File: config.mk
export PLATFORM = asap7
export DESIGN_NAME = lsu
export DESIGN_NICKNAME = d
export VERILOG_FILES = /design/src/rtl/lsu_pkg.sv /design/src/rtl/lsu_align.sv /design/src/rtl/lsu.sv
export SDC_FILE = /design/constraint.sdc
export NUM_CORES = 1
export LEC_CHECK = 0
export BUFFER_PORTS_ARGS = -buffer_cell BUFx2_ASAP7_75t_R
export CAP_MARGIN = 10
export CORE_MARGIN = 1
export CORE_UTILIZATION = 53
export CORNER = TC
export CTS_CLUSTER_SIZE = 10
export DETAILED_ROUTE_END_ITERATION = 10
export PLACE_DENSITY_LB_ADDON = 0.25
export SYNTH_ARGS = -nofsm -noshare
export SYNTH_HDL_FRONTEND = slang
export SYNTH_HIERARCHICAL = 1
export SYNTH_MINIMUM_KEEP_SIZE = 0
export SYNTH_SLANG_ARGS = --single-unit
File: constraint.sdc
# times in ps, capacitances in fF
create_clock -name clk_i -period 580 [get_ports clk_i]
set_input_delay 87 -clock clk_i [delete_from_list [all_inputs] [get_ports clk_i]]
set_output_delay 87 -clock clk_i [all_outputs]
set_load 1 [all_outputs]
File: src/rtl/lsu_pkg.sv
// Shared types and helpers for the load/store unit.
package lsu_pkg;

  typedef enum logic [1:0] {
    IDLE = 2'd0,
    BUSY = 2'd1,
    DONE = 2'd2
  } state_t;

  localparam logic [2:0] F3_B  = 3'd0;
  localparam logic [2:0] F3_H  = 3'd1;
  localparam logic [2:0] F3_W  = 3'd2;
  localparam logic [2:0] F3_BU = 3'd4;
  localparam logic [2:0] F3_HU = 3'd5;

  // Byte enables for an access of the given width at the given word offset.
  function automatic logic [3:0] be_gen(input logic [2:0] funct3, input logic [1:0] addr);
    logic [3:0] be;
    case (funct3)
      F3_B, F3_BU: be = 4'b0001 << addr;
      F3_H, F3_HU: be = addr[1] ? 4'b1100 : 4'b0011;
      F3_W:        be = 4'b1111;
      default:     be = 4'b0000;
    endcase
    return be;
  endfunction

  // Encodings with no meaning: reserved funct3 values, and unsigned stores.
  function automatic logic is_illegal(input logic [2:0] funct3, input logic we);
    logic bad;
    case (funct3)
      F3_B, F3_H, F3_W: bad = 1'b0;
      F3_BU, F3_HU:     bad = we;
      default:          bad = 1'b1;
    endcase
    return bad;
  endfunction

endpackage

File: src/rtl/lsu_align.sv
// Lane steering between the core and the word bus.
// load=0: replicate store data across lanes. load=1: extract and extend load data.
// misalign reports an access whose width does not divide the byte offset.
module lsu_align
  import lsu_pkg::*;
(
  input  logic        load,
  input  logic [2:0]  funct3,
  input  logic [1:0]  addr,
  input  logic [31:0] word,
  output logic [31:0] aligned,
  output logic        misalign
);

  logic [7:0]  lane_b;
  logic [15:0] lane_h;

  // Pick the addressed byte lane of the bus word.
  always_comb begin
    case (addr)
      2'd0:    lane_b = word[7:0];
      2'd1:    lane_b = word[15:8];
      2'd2:    lane_b = word[23:16];
      default: lane_b = word[31:24];
    endcase
  end

  assign lane_h = addr[1] ? word[31:16] : word[15:0];

  // Width-dependent replication / extension and alignment check.
  always_comb begin
    aligned  = '0;
    misalign = 1'b0;
    case (funct3)
      F3_B:  aligned = load ? {{24{lane_b[7]}}, lane_b} : {4{word[7:0]}};
      F3_BU: aligned = load ? {24'b0, lane_b} : {4{word[7:0]}};
      F3_H: begin
        misalign = addr[0];
        aligned  = load ? {{16{lane_h[15]}}, lane_h} : {2{word[15:0]}};
      end
      F3_HU: begin
        misalign = addr[0];
        aligned  = load ? {16'b0, lane_h} : {2{word[15:0]}};
      end
      F3_W: begin
        misalign = (addr != 2'd0);
        aligned  = word;
      end
      default: ;
    endcase
  end

endmodule

File: src/rtl/lsu.sv
// Load/store unit: one core load/store becomes one byte-enabled word bus access.
// Optional bus timeout is compiled in with `define LSU_TIMEOUT_EN.
module lsu
  import lsu_pkg::*;
#(
  parameter int XLEN           = 32,
  parameter int TIMEOUT_CYCLES = 64
) (
  input  logic            clk_i,
  input  logic            rst_i,
  input  logic            req_i,
  input  logic            we_i,
  input  logic [2:0]      funct3_i,
  input  logic [XLEN-1:0] addr_i,
  input  logic [XLEN-1:0] wdata_i,
  output logic [XLEN-1:0] rdata_o,
  output logic            stall_o,
  output logic            done_o,
  output logic            err_o,
  output logic            bus_req_o,
  output logic            bus_we_o,
  output logic [3:0]      bus_be_o,
  output logic [XLEN-1:0] bus_addr_o,
  output logic [XLEN-1:0] bus_wdata_o,
  input  logic            bus_ack_i,
  input  logic [XLEN-1:0] bus_rdata_i
);

  state_t state, state_d;

  logic [2:0]      f3_q, f3_d;
  logic [1:0]      off_q, off_d;
  logic            bus_req_d, bus_we_d, done_d, err_d;
  logic [3:0]      bus_be_d;
  logic [XLEN-1:0] bus_addr_d, bus_wdata_d, rdata_d;

  logic            al_load, al_mis;
  logic [2:0]      al_f3;
  logic [1:0]      al_off;
  logic [31:0]     al_word, al_out;
  logic            bad, timeout;

  // One aligner serves both directions: store data while idle, load data while busy.
  assign al_load = (state == BUSY);
  assign al_f3   = al_load ? f3_q : funct3_i;
  assign al_off  = al_load ? off_q : addr_i[1:0];
  assign al_word = al_load ? bus_rdata_i : wdata_i;

  lsu_align u_align (
    .load     (al_load),
    .funct3   (al_f3),
    .addr     (al_off),
    .word     (al_word),
    .aligned  (al_out),
    .misalign (al_mis)
  );

  assign bad = is_illegal(funct3_i, we_i) | al_mis;

`ifdef LSU_TIMEOUT_EN
  localparam int CNT_W = $clog2(TIMEOUT_CYCLES + 1);
  logic [CNT_W-1:0] cnt;

  // Busy-cycle counter, zero whenever the FSM is outside BUSY.
  always_ff @(posedge clk_i or negedge rst_i) begin
    if (!rst_i)              cnt <= '0;
    else if (state != BUSY)  cnt <= '0;
    else                     cnt <= cnt + 1'b1;
  end

  assign timeout = (cnt == CNT_W'(TIMEOUT_CYCLES - 1));
`else
  assign timeout = 1'b0;
`endif

  // State register.
  always_ff @(posedge clk_i or negedge rst_i) begin
    if (!rst_i) state <= IDLE;
    else        state <= state_d;
  end

  // Next-state logic; an ack on the timeout cycle still completes normally.
  always_comb begin
    state_d = state;
    case (state)
      IDLE:    if (req_i) state_d = bad ? DONE : BUSY;
      BUSY:    if (bus_ack_i || timeout) state_d = DONE;
      DONE:    state_d = IDLE;
      default: state_d = IDLE;
    endcase
  end

  // Next values of the registered outputs.
  always_comb begin
    bus_req_d   = bus_req_o;
    bus_we_d    = bus_we_o;
    bus_be_d    = bus_be_o;
    bus_addr_d  = bus_addr_o;
    bus_wdata_d = bus_wdata_o;
    f3_d        = f3_q;
    off_d       = off_q;
    done_d      = 1'b0;
    err_d       = 1'b0;
    rdata_d     = '0;
    case (state)
      IDLE: begin
        if (req_i) begin
          if (bad) begin
            done_d = 1'b1;
            err_d  = 1'b1;
          end else begin
            bus_req_d   = 1'b1;
            bus_we_d    = we_i;
            bus_be_d    = be_gen(funct3_i, addr_i[1:0]);
            bus_addr_d  = {addr_i[XLEN-1:2], 2'b00};
            bus_wdata_d = al_out;
            f3_d        = funct3_i;
            off_d       = addr_i[1:0];
          end
        end
      end
      BUSY: begin
        if (bus_ack_i) begin
          bus_req_d = 1'b0;
          done_d    = 1'b1;
          if (!bus_we_o) rdata_d = al_out;
        end else if (timeout) begin
          bus_req_d = 1'b0;
          done_d    = 1'b1;
          err_d     = 1'b1;
        end
      end
      default: ;
    endcase
  end

  // Output and access-context registers.
  always_ff @(posedge clk_i or negedge rst_i) begin
    if (!rst_i) begin
      bus_req_o   <= 1'b0;
      bus_we_o    <= 1'b0;
      bus_be_o    <= 4'b0;
      bus_addr_o  <= '0;
      bus_wdata_o <= '0;
      f3_q        <= 3'b0;
      off_q       <= 2'b0;
      done_o      <= 1'b0;
      err_o       <= 1'b0;
      rdata_o     <= '0;
    end else begin
      bus_req_o   <= bus_req_d;
      bus_we_o    <= bus_we_d;
      bus_be_o    <= bus_be_d;
      bus_addr_o  <= bus_addr_d;
      bus_wdata_o <= bus_wdata_d;
      f3_q        <= f3_d;
      off_q       <= off_d;
      done_o      <= done_d;
      err_o       <= err_d;
      rdata_o     <= rdata_d;
    end
  end

  // Held low during reset so every output reads 0 while rst_i is asserted.
  assign stall_o = rst_i & req_i & ~done_o;

endmodule

==> results of run 1 <==
[sequential cells by signal (all words and copies together) (netlist names)]
name         cells
bus_addr_o      30
done_o           1
bus_req_o        1
state            2
bus_wdata_o     32
bus_we_o         1
off_q            2
f3_q             3
bus_be_o         4
err_o            1
rdata_o         32
[Yosys cell counts, types with 2 or more instances]
master,instances
INVx1_ASAP7_75t_R,121
AO21x1_ASAP7_75t_R,115
DFFASRHQNx1_ASAP7_75t_R,109
AND2x2_ASAP7_75t_R,106
AND3x1_ASAP7_75t_R,46
BUFx2_ASAP7_75t_R,30
OA211x2_ASAP7_75t_R,18
NAND2x1_ASAP7_75t_R,15
AO221x1_ASAP7_75t_R,14
OR2x2_ASAP7_75t_R,13
AO32x1_ASAP7_75t_R,10
NOR2x1_ASAP7_75t_R,10
OA21x2_ASAP7_75t_R,10
BUFx3_ASAP7_75t_R,9
OR4x1_ASAP7_75t_R,9
OR3x1_ASAP7_75t_R,8
AO22x1_ASAP7_75t_R,7
BUFx6f_ASAP7_75t_R,7
AOI21x1_ASAP7_75t_R,5
AND4x1_ASAP7_75t_R,2
INVx2_ASAP7_75t_R,2
[layout make-up]
cell class / count / area, um^2 / share of cell area
Clock buffer: 12 / 1.53 / 0.0139
Multi-Input combinational cell: 397 / 37.8 / 0.343
Timing Repair Buffer: 216 / 16.0 / 0.145
Tie cell: 111 / 4.86 / 0.0440
Inverter: 124 / 5.48 / 0.0497
Tap cell: 94 / 2.74 / 0.0248
Sequential cell: 109 / 41.3 / 0.374
Clock inverter: 4 / 0.642 / 0.00581
[cells by family after synthesis]
kind of cell,Yosys count
AO/OA/AOI/OAI,185
buffers and inverters,170
flip-flops,109
other,2
AND/OR/NAND/NOR,212
[power groups by stage]
stage	sequential [W]	combinational [W]	clock [W]
6_report	0.000317	0.000598	0.000132
5_1_grt	0.000320	0.000628	0.000140
4_1_cts	0.000317	0.000596	0.000133
3_5_place_dp	0.000324	0.000594	0
3_3_place_gp	0.000322	0.000589	0
2_1_floorplan	0.000319	0.000471	0
[metrics by stage]
step	total power (W)	hold slack, ps	setup slack, ps	std cells
2_1_floorplan	0.000790	56.0	107	787
3_3_place_gp	0.000912	58.3	113	1051
3_5_place_dp	0.000918	58.1	108	1051
4_1_cts	0.00105	29.0	103	1067
5_1_grt	0.00109	27.4	84.2	1067
6_report	0.00105	31.1	96.5	1067
[metal layers]
metal	global-route usage	routed length, um	vias up
M7	0	0	-
M6	0	0	0
M5	0.0358	81	0
M4	0.0470	303	106
M3	0.203	933	616
M2	0.278	772	3651
M1	-	-	2675
[final timing paths]
check / from / end / slack, ps / depth (start not counted)
hold / removal: bus_ack_i / state[0] / 31 / 2
setup / recovery: state[0] / bus_addr_o[23] / 96 / 11
max in group asynchronous: rst_i / f3_q[0] / 374 / 2
hold reg to reg: bus_be_o[0] / bus_be_o[0] / 56 / 1
setup reg to reg: state[0] / bus_addr_o[23] / 96 / 11
min in group asynchronous: rst_i / bus_be_o[1] / 35 / 1
==> impl_metrics.tcl, run 1 <==
set metrics [dict create \
    outcome "finished clean" \
    power_frac_clock 0.126 \
    most_common_library_cell_in_the_layout_ignoring_fill_and_taps "BUFx2_ASAP7_75t_R" \
    max_stage_delay_ps 80 \
    syn-cell-area_um2 88.7 \
    grt_max_degree 63 \
    finalSetupViolCount 0 \
    layout_common_cells "205 x BUFx2_ASAP7_75t_R, 121 x INVx1_ASAP7_75t_R, 115 x AO21x1_ASAP7_75t_R" \
    finalWirelength_mm 2.09 \
    hold_path.class "input pin to register" \
    global_route_total_overflow 0 \
    insertedDiodeCount 0 \
    share_seq_of_total_power 0.303 \
    tritoncts "built" \
    final_core_utilization 0.674 \
    synth_compound_gate_area_share 0.212 \
    synth_simple_gate_area_share 0.214 \
    synth_ff_type "DFFASRHQNx1_ASAP7_75t_R" \
    die_footprint_um2 223 \
    ant_nets 0 \
    grt_pass1_wl_mm 3.26 \
    worst-path-buf-inv 2 \
    clk_transition_reported_paths_ps 31 \
    synth_seq_area_share 0.466 \
    crit_path_start_kind "register" \
    areaGrowthSynthToFinish_pct 24.5 \
    timing.setup.tns_ps 0 \
    die_width_um 14.9 \
    postCtsResizedCells 0 \
    worst_ep_required_time_ps 632 \
    final_layout_size_suffix_gt1_frac 0.400 \
    clock_tree.htree_level_count 3 \
    synthXorXnorAreaFrac 0 \
    net-switching-power_w 0.000417 \
    core_area_um2 164 \
    synthesis.area_per_instance_um2 0.131 \
    cts.hold.buffers_added 0 \
    critical-path-top-delay-family "compound AO/OA/AOI/OAI gates" \
    vias 7048 \
    floorplan.die.height_um 14.9 \
    drt-wirelength-per-cell_um 1.96 \
    crit_path_frequent_cell "AO21x1_ASAP7_75t_R" \
    cts_root_buf "BUFx4_ASAP7_75t_R" \
    max-cap-violations 0 \
    synth_fa_ha_area_frac 0 \
    p_leak_nw 81.8 \
    finClkSkew_ps 5.51 \
    fillerInstances 953 \
    synth_area_leader_cell "DFFASRHQNx1_ASAP7_75t_R" \
    timing_worst_slew_pin_value_ps 227 \
    place_hpwl_mm 1.60 \
    end_kind "register" \
    cts_buffers 9 \
    clock_sinks 109 \
    async_flop_share 1.00 \
    timing_hold_violations_final 0 \
    fin_crit_ps 484 \
    synth_comb_area_leader "simple AND/OR/NAND/NOR gates" \
    route.detailed.vias_per_inst 6.61 \
    drtIter0Drc 194 \
    yosysTopAreaCellShare 0.466 \
    slew-limit-headroom 0.291 \
    post-cts-setup-buffers 0 \
    finalCritPeriodShare 0.834 \
    p_sw_frac 0.398 \
    first_global_vias 6355 \
    power_frac_comb 0.571 \
    post_synth_main_area_contributors "DFFASRHQNx1_ASAP7_75t_R 47%, AO21x1_ASAP7_75t_R 11%, AND2x2_ASAP7_75t_R 10%, INVx1_ASAP7_75t_R 6.0%, AND3x1_ASAP7_75t_R 4.5%" \
    post_synth_inst_count 678 \
    power-per-cell-area_nw_per_um2 9480 \
    worst-path-max-fanout 31 \
    io_pins 209 \
    crit_path_cell_trace "INVx2, NAND2x2, NOR2x1, AO21x1, NOR2x1, AND2x2, OA21x2, AO21x1, AO211x2, BUFx6f, AO21x1" \
    setup.worst_path.class "register to register" \
    port-buffer-count 206 \
    synth.lib_cells_used.distinct 33 \
    drc_violations 0 \
    track_usage 0.114 \
    setup_repair_after_global_routing_missed_its_margin "no" \
    dr.pass1.iters 4 \
    num_rows 47 \
    clock_tree.buffer_depth 2 \
    routabilityCongestion 0.584 \
    critical_path_arrival_ps 536 \
    timing.final.max_slew_violations 0 \
    synth.ff_latch_count 109 \
    worst_ir_drop_vdd_mv 2.62 \
    finish.instance_area_um2 110 \
    post_place_cell_area_um2 108 \
    design.final.nets 1072 \
    slowest_stage "DFFASRHQNx1_ASAP7_75t_R" \
    clock_network_latency_to_the_later_pin_of_the_worst_skew_pair_ps 70 \
    max_freq_mhz 2070 \
    yosys_warnings 33 \
    start_util 0.542 \
    p_int_w 0.000629 \
]
Power figures use the tool's default switching activity.
==> run 2, diff against run 1 <==
CORE_UTILIZATION = 48   (was 53)
clock period = 390 ps   (was 580 ps; I/O delays follow)
==> impl_metrics.tcl, run 2 (synthesis results as in run 1) <==
set metrics [dict create \
    timing_hold_violations_final 0 \
    grt_pass1_wl_mm 3.35 \
    finalSetupViolCount 5 \
    floorplan.die.height_um 15.6 \
    setup.worst_path.class "register to register" \
    slowest_stage "DFFASRHQNx1_ASAP7_75t_R" \
    finalWirelength_mm 2.19 \
    ant_nets 0 \
    wl_m4_um 314 \
    design.final.nets 1115 \
    timing_worst_slew_pin_value_ps 225 \
    die_width_um 15.6 \
    hold_slack_ps 6.87 \
    crit_path_cell_trace "INVx2, NAND2x2, BUFx6f, BUFx3, AO21x1, AND2x2, AO21x1, AO22x2, AND3x2, BUFx6f, OR4x1, AND2x2, AO21x1" \
    insertedDiodeCount 0 \
    routabilityCongestion 0.594 \
    timing.reg2reg.setup_slack_ps -3 \
    die_footprint_um2 243 \
    hold_path.class "input pin to asynchronous set/reset pin" \
    critical_path_arrival_ps 459 \
    outcome "complete, but fails checks" \
    drtIter0Drc 200 \
    layout_common_cells "207 x BUFx2_ASAP7_75t_R, 120 x INVx1_ASAP7_75t_R, 111 x AO21x1_ASAP7_75t_R" \
    finalCritPeriodShare 1.01 \
    route.detailed.vias_per_inst 6.60 \
    seqCellArea_um2 41.3 \
    port-buffer-count 206 \
    slew-limit-headroom 0.297 \
    worst_ep_required_time_ps 456 \
    timing.final.max_slew_violations 0 \
    worst-path-max-fanout 10 \
    cts_buffers 9 \
    max_stage_delay_ps 71 \
    fillerInstances 1087 \
    first_global_vias 6597 \
    clk_transition_reported_paths_ps 33 \
    vias 7361 \
    cts_root_buf "BUFx4_ASAP7_75t_R" \
    max-cap-violations 0 \
    violations "negative setup slack" \
    max_freq_mhz 2540 \
    place_inst 1086 \
    io_pins 209 \
    final_core_utilization 0.633 \
    global_route_total_overflow 0 \
    fin_crit_ps 393 \
    clock_tree.htree_level_count 3 \
    crit_path_start_kind "register" \
    core_area_um2 183 \
    m3RoutedLength_mm 1.00 \
    dr.pass1.iters 4 \
    timing.reg2reg.worst_path_depth 13 \
    detailedPlace.worstSlack_ps 3.49 \
    clock_network_latency_to_the_later_pin_of_the_worst_skew_pair_ps 69 \
    final_layout_size_suffix_gt1_frac 0.430 \
    timing.setup.tns_ps -7.56 \
    most_common_library_cell_in_the_layout_ignoring_fill_and_taps "BUFx2_ASAP7_75t_R" \
    postLayoutSetupSlackWorst_ps -3.23 \
    p_leak_nw 91.8 \
    top_flop_regs "bus_wdata_o (32), rdata_o (32), bus_addr_o (30)" \
    finClkSkew_ps 5.51 \
    drt-wirelength-per-cell_um 1.97 \
    grt_max_degree 84 \
    track_usage 0.107 \
    worst_ir_drop_vdd_mv 4.02 \
    crit_path_frequent_cell "AO21x1_ASAP7_75t_R" \
    wl_m2_um 799 \
    end_kind "register" \
    start_util 0.485 \
    clock_tree.buffer_depth 2 \
    power-per-cell-area_nw_per_um2 14200 \
    multi_input_comb_area_um2 38.2 \
    final_cell_count_no_fill 1116 \
    tritoncts "built" \
    setup_repair_after_global_routing_missed_its_margin "yes" \
    clock_sinks 109 \
    place_hpwl_mm 1.67 \
    drc_violations 0 \
    areaGrowthSynthToFinish_pct 30.7 \
    num_rows 50 \
]
-- run 2: cell count changes in the layout (fill, tap and decap cells not counted), sizes merged --
cell	previous run	this run
INV	127	128
BUF	228	269
NAND2	16	17
-- run 2: final timing paths --
kind	start	to
max in group asynchronous	rst_i	bus_addr_o[26]
worst min-delay path	rst_i	rdata_o[16]
worst max-delay path	state[0]	bus_wdata_o[29]
worst max register to register	state[0]	bus_wdata_o[29]
min in group clk_i	funct3_i[2]	f3_q[2]
worst min register to register	bus_be_o[2]	bus_be_o[2]
-- run 2: worst max-delay path, delay by kind of cell (launching register included) --
family,cells,cell delay [ps]
compound gates,4,96
buf+inv,4,90
flops,1,71
simple gates,5,129
-- run 2: through the flow --
step / total power [W] / area [um^2]
floorplan: 0.00119 / 94.1
global placement: 0.00142 / 112
detailed placement: 0.00142 / 112
CTS: 0.00161 / 114
global route: 0.00171 / 116
finish: 0.00164 / 116
-- run 2: power breakdown --
group          switching, W  internal [W]  leakage [nW]  total [W]
registers         0.0000423      0.000428          17.4   0.000470
logic              0.000485      0.000503          72.3   0.000988
clock network      0.000116     0.0000675          2.19   0.000183
total              0.000643      0.000998          91.8    0.00164
-- run 2: timing repair --
item / 4_1_cts / 5_1_grt
setup endpoints to repair: 18 / 56
gates resized for setup: 3 / 19
hold endpoints to repair: 27 / 0
pin swaps: 0 / 4
cloned: 0 / 3
setup buffers: 0 / 9
hold buffers: 2 / 0
-- run 2: metal layers --
metal,global-route usage,share of wire
M2,0.254,0.36
M3,0.197,0.46
M4,0.0491,0.14
M5,0.0291,0.034
M6,0,0
M7,0,0
-- run 2: area by class of cell --
| type | count | share of cell area |
|---|---|---|
| repair buffers | 258 | 0.182 |
| clock inverters | 5 | 0.00629 |
| clock buffers | 11 | 0.0109 |
| flip-flops and latches | 109 | 0.356 |
| multi-input cells | 398 | 0.330 |
| inverters | 124 | 0.0474 |
| well taps | 100 | 0.0252 |
| tie cells | 111 | 0.0419 |
==> run 3, diff against run 2 <==
CORE_UTILIZATION = 53   (was 48)
clock period = 385 ps   (was 390 ps; I/O delays follow)
==> impl_metrics.tcl, run 3 (synthesis results as in run 1) <==
set metrics [dict create \
    cts_root_buf "BUFx4_ASAP7_75t_R" \
    setup_repair_after_global_routing_missed_its_margin "yes" \
    wl_m2_um 775 \
    port-buffer-count 206 \
    multi_input_comb_area_um2 38.9 \
    design.final.nets 1145 \
    seqCellArea_um2 41.3 \
    place_hpwl_mm 1.65 \
    post_place_cell_area_um2 113 \
    grt_pass1_wl_mm 3.39 \
    drc_violations 0 \
    critical_path_arrival_ps 443 \
    dr.pass1.iters 6 \
    grt_max_degree 110 \
    critical_path.reg2reg.endpoint "bus_addr_o[30]" \
    areaGrowthSynthToFinish_pct 32.8 \
    finalSetupViolCount 60 \
    clock_sinks 109 \
    clock_network_latency_to_the_later_pin_of_the_worst_skew_pair_ps 68 \
    die_width_um 14.9 \
    worstSetupStartpoint "state[0]" \
    fillerInstances 930 \
    wl_m4_um 333 \
    final_layout_size_suffix_gt1_frac 0.446 \
    crit_path_start_kind "register" \
    vias 7586 \
    timing_hold_violations_final 0 \
    clk_transition_reported_paths_ps 31 \
    worst_ep_required_time_ps 436 \
    ant_nets 0 \
    clock_tree.htree_level_count 3 \
    outcome "complete, but fails checks" \
    timing.final.max_slew_violations 0 \
    route.detailed.vias_per_inst 6.67 \
    die_footprint_um2 223 \
    first_global_vias 6720 \
    slowest_stage "DFFASRHQNx1_ASAP7_75t_R" \
    place_inst 1103 \
    detailedPlace.worstSlack_ps -21.7 \
    power-per-cell-area_nw_per_um2 14500 \
    start_util 0.542 \
    max_freq_mhz 2550 \
    worst_ir_drop_vdd_mv 4.23 \
    timing.reg2reg.setup_slack_ps -7 \
    worst_r2r_startpoint "state[0]" \
    tritoncts "built" \
    timing_worst_slew_pin_value_ps 304 \
    setup.worst_path.class "register to register" \
    slew-limit-headroom 0.0488 \
    finClkSkew_ps 5.12 \
    hold_slack_ps 0.0102 \
    layout_common_cells "209 x BUFx2_ASAP7_75t_R, 120 x INVx1_ASAP7_75t_R, 110 x AO21x1_ASAP7_75t_R" \
    postLayoutSetupSlackWorst_ps -7.35 \
    cts_buffers 9 \
    global_route_total_overflow 0 \
    finish.instance_area_um2 118 \
    fin_crit_ps 392 \
    drtIter0Drc 253 \
    violations "negative setup slack" \
    max-cap-violations 0 \
    num_rows 47 \
    clock_tree.buffer_depth 2 \
    drt-wirelength-per-cell_um 1.96 \
    core_area_um2 164 \
    most_common_library_cell_in_the_layout_ignoring_fill_and_taps "BUFx2_ASAP7_75t_R" \
    max_stage_delay_ps 69 \
    track_usage 0.117 \
    crit_path_cell_trace "INVx2, NAND2x2, BUFx6f, NOR2x1, AO21x1, NOR2x1, AND2x4, OA21x2, AO21x2, AOI211x1, BUFx6f, BUFx3, AND2x2, AO21x1" \
    end_kind "register" \
    finalWirelength_mm 2.23 \
    p_leak_nw 94.1 \
    m3RoutedLength_mm 1.03 \
    top_flop_regs "bus_wdata_o (32), rdata_o (32), bus_addr_o (30)" \
    final_core_utilization 0.719 \
    io_pins 209 \
    final_cell_count_no_fill 1138 \
    insertedDiodeCount 0 \
    hold_path.class "input pin to asynchronous set/reset pin" \
    floorplan.die.height_um 14.9 \
    worst-path-max-fanout 10 \
    timing.reg2reg.worst_path_depth 14 \
    routabilityCongestion 0.592 \
    finalCritPeriodShare 1.02 \
]
-- run 3: layout make-up --
class                      instances  share of cell area
sequential                       109               0.351
multi-input combinational        401               0.330
timing repair buffer             285               0.195
inverter                         124              0.0467
tie                              111              0.0412
tap                               94              0.0233
clock buffer                      11              0.0108
clock inverter                     3             0.00223
-- run 3: repair_timing --
item | CTS | global route
endpoints found under the hold margin | 1 | 0
setup buffers | 3 | 6
hold buffers | 1 | 0
gates resized for setup | 8 | 17
setup endpoints to repair | 98 | 69
cloned | 7 | 4
pin swaps | 3 | 9
-- run 3: per-stage QoR --
step	setup TNS [ps]	total power, W
floorplan	-3540	0.00120
global placement	-702	0.00147
detailed placement	-1029	0.00148
CTS	-28.3	0.00167
global route	-794	0.00176
finish	-242	0.00171
-- run 3: power breakdown --
part           internal, W  total, W  switching (W)  leakage [nW]
Sequential        0.000433  0.000477      0.0000438          17.4
Clock            0.0000639  0.000173       0.000109          1.86
Combinational     0.000543   0.00106       0.000513          74.9
Total              0.00104   0.00171       0.000666          94.1
-- run 3: worst max path at each step --
stage / endpoint / cells past startpoint / slack, ps
CTS: bus_wdata_o[15] / 10 / -5
global placement: bus_wdata_o[30] / 11 / -18
global route: bus_be_o[0] / 13 / -17
detailed placement: bus_wdata_o[30] / 11 / -22
floorplan: bus_wdata_o[0] / 15 / -55
finish: bus_addr_o[30] / 14 / -7
-- run 3: routing by layer --
layer	vias to the layer above	GRT usage	part of all wire
M7	-	0	0
M6	0	0	0
M5	0	0.0349	0.039
M4	117	0.0470	0.15
M3	715	0.220	0.46
M2	3927	0.278	0.35
M1	2827	-	-
-- run 3: critical path, delay by kind of cell (launching register included) --
kind / cells / cell delay [ps]
AOI/OAI and AO/OA: 5 / 112
DFF: 1 / 69
and+or+nand+nor: 5 / 91
buffers and inverters: 4 / 99
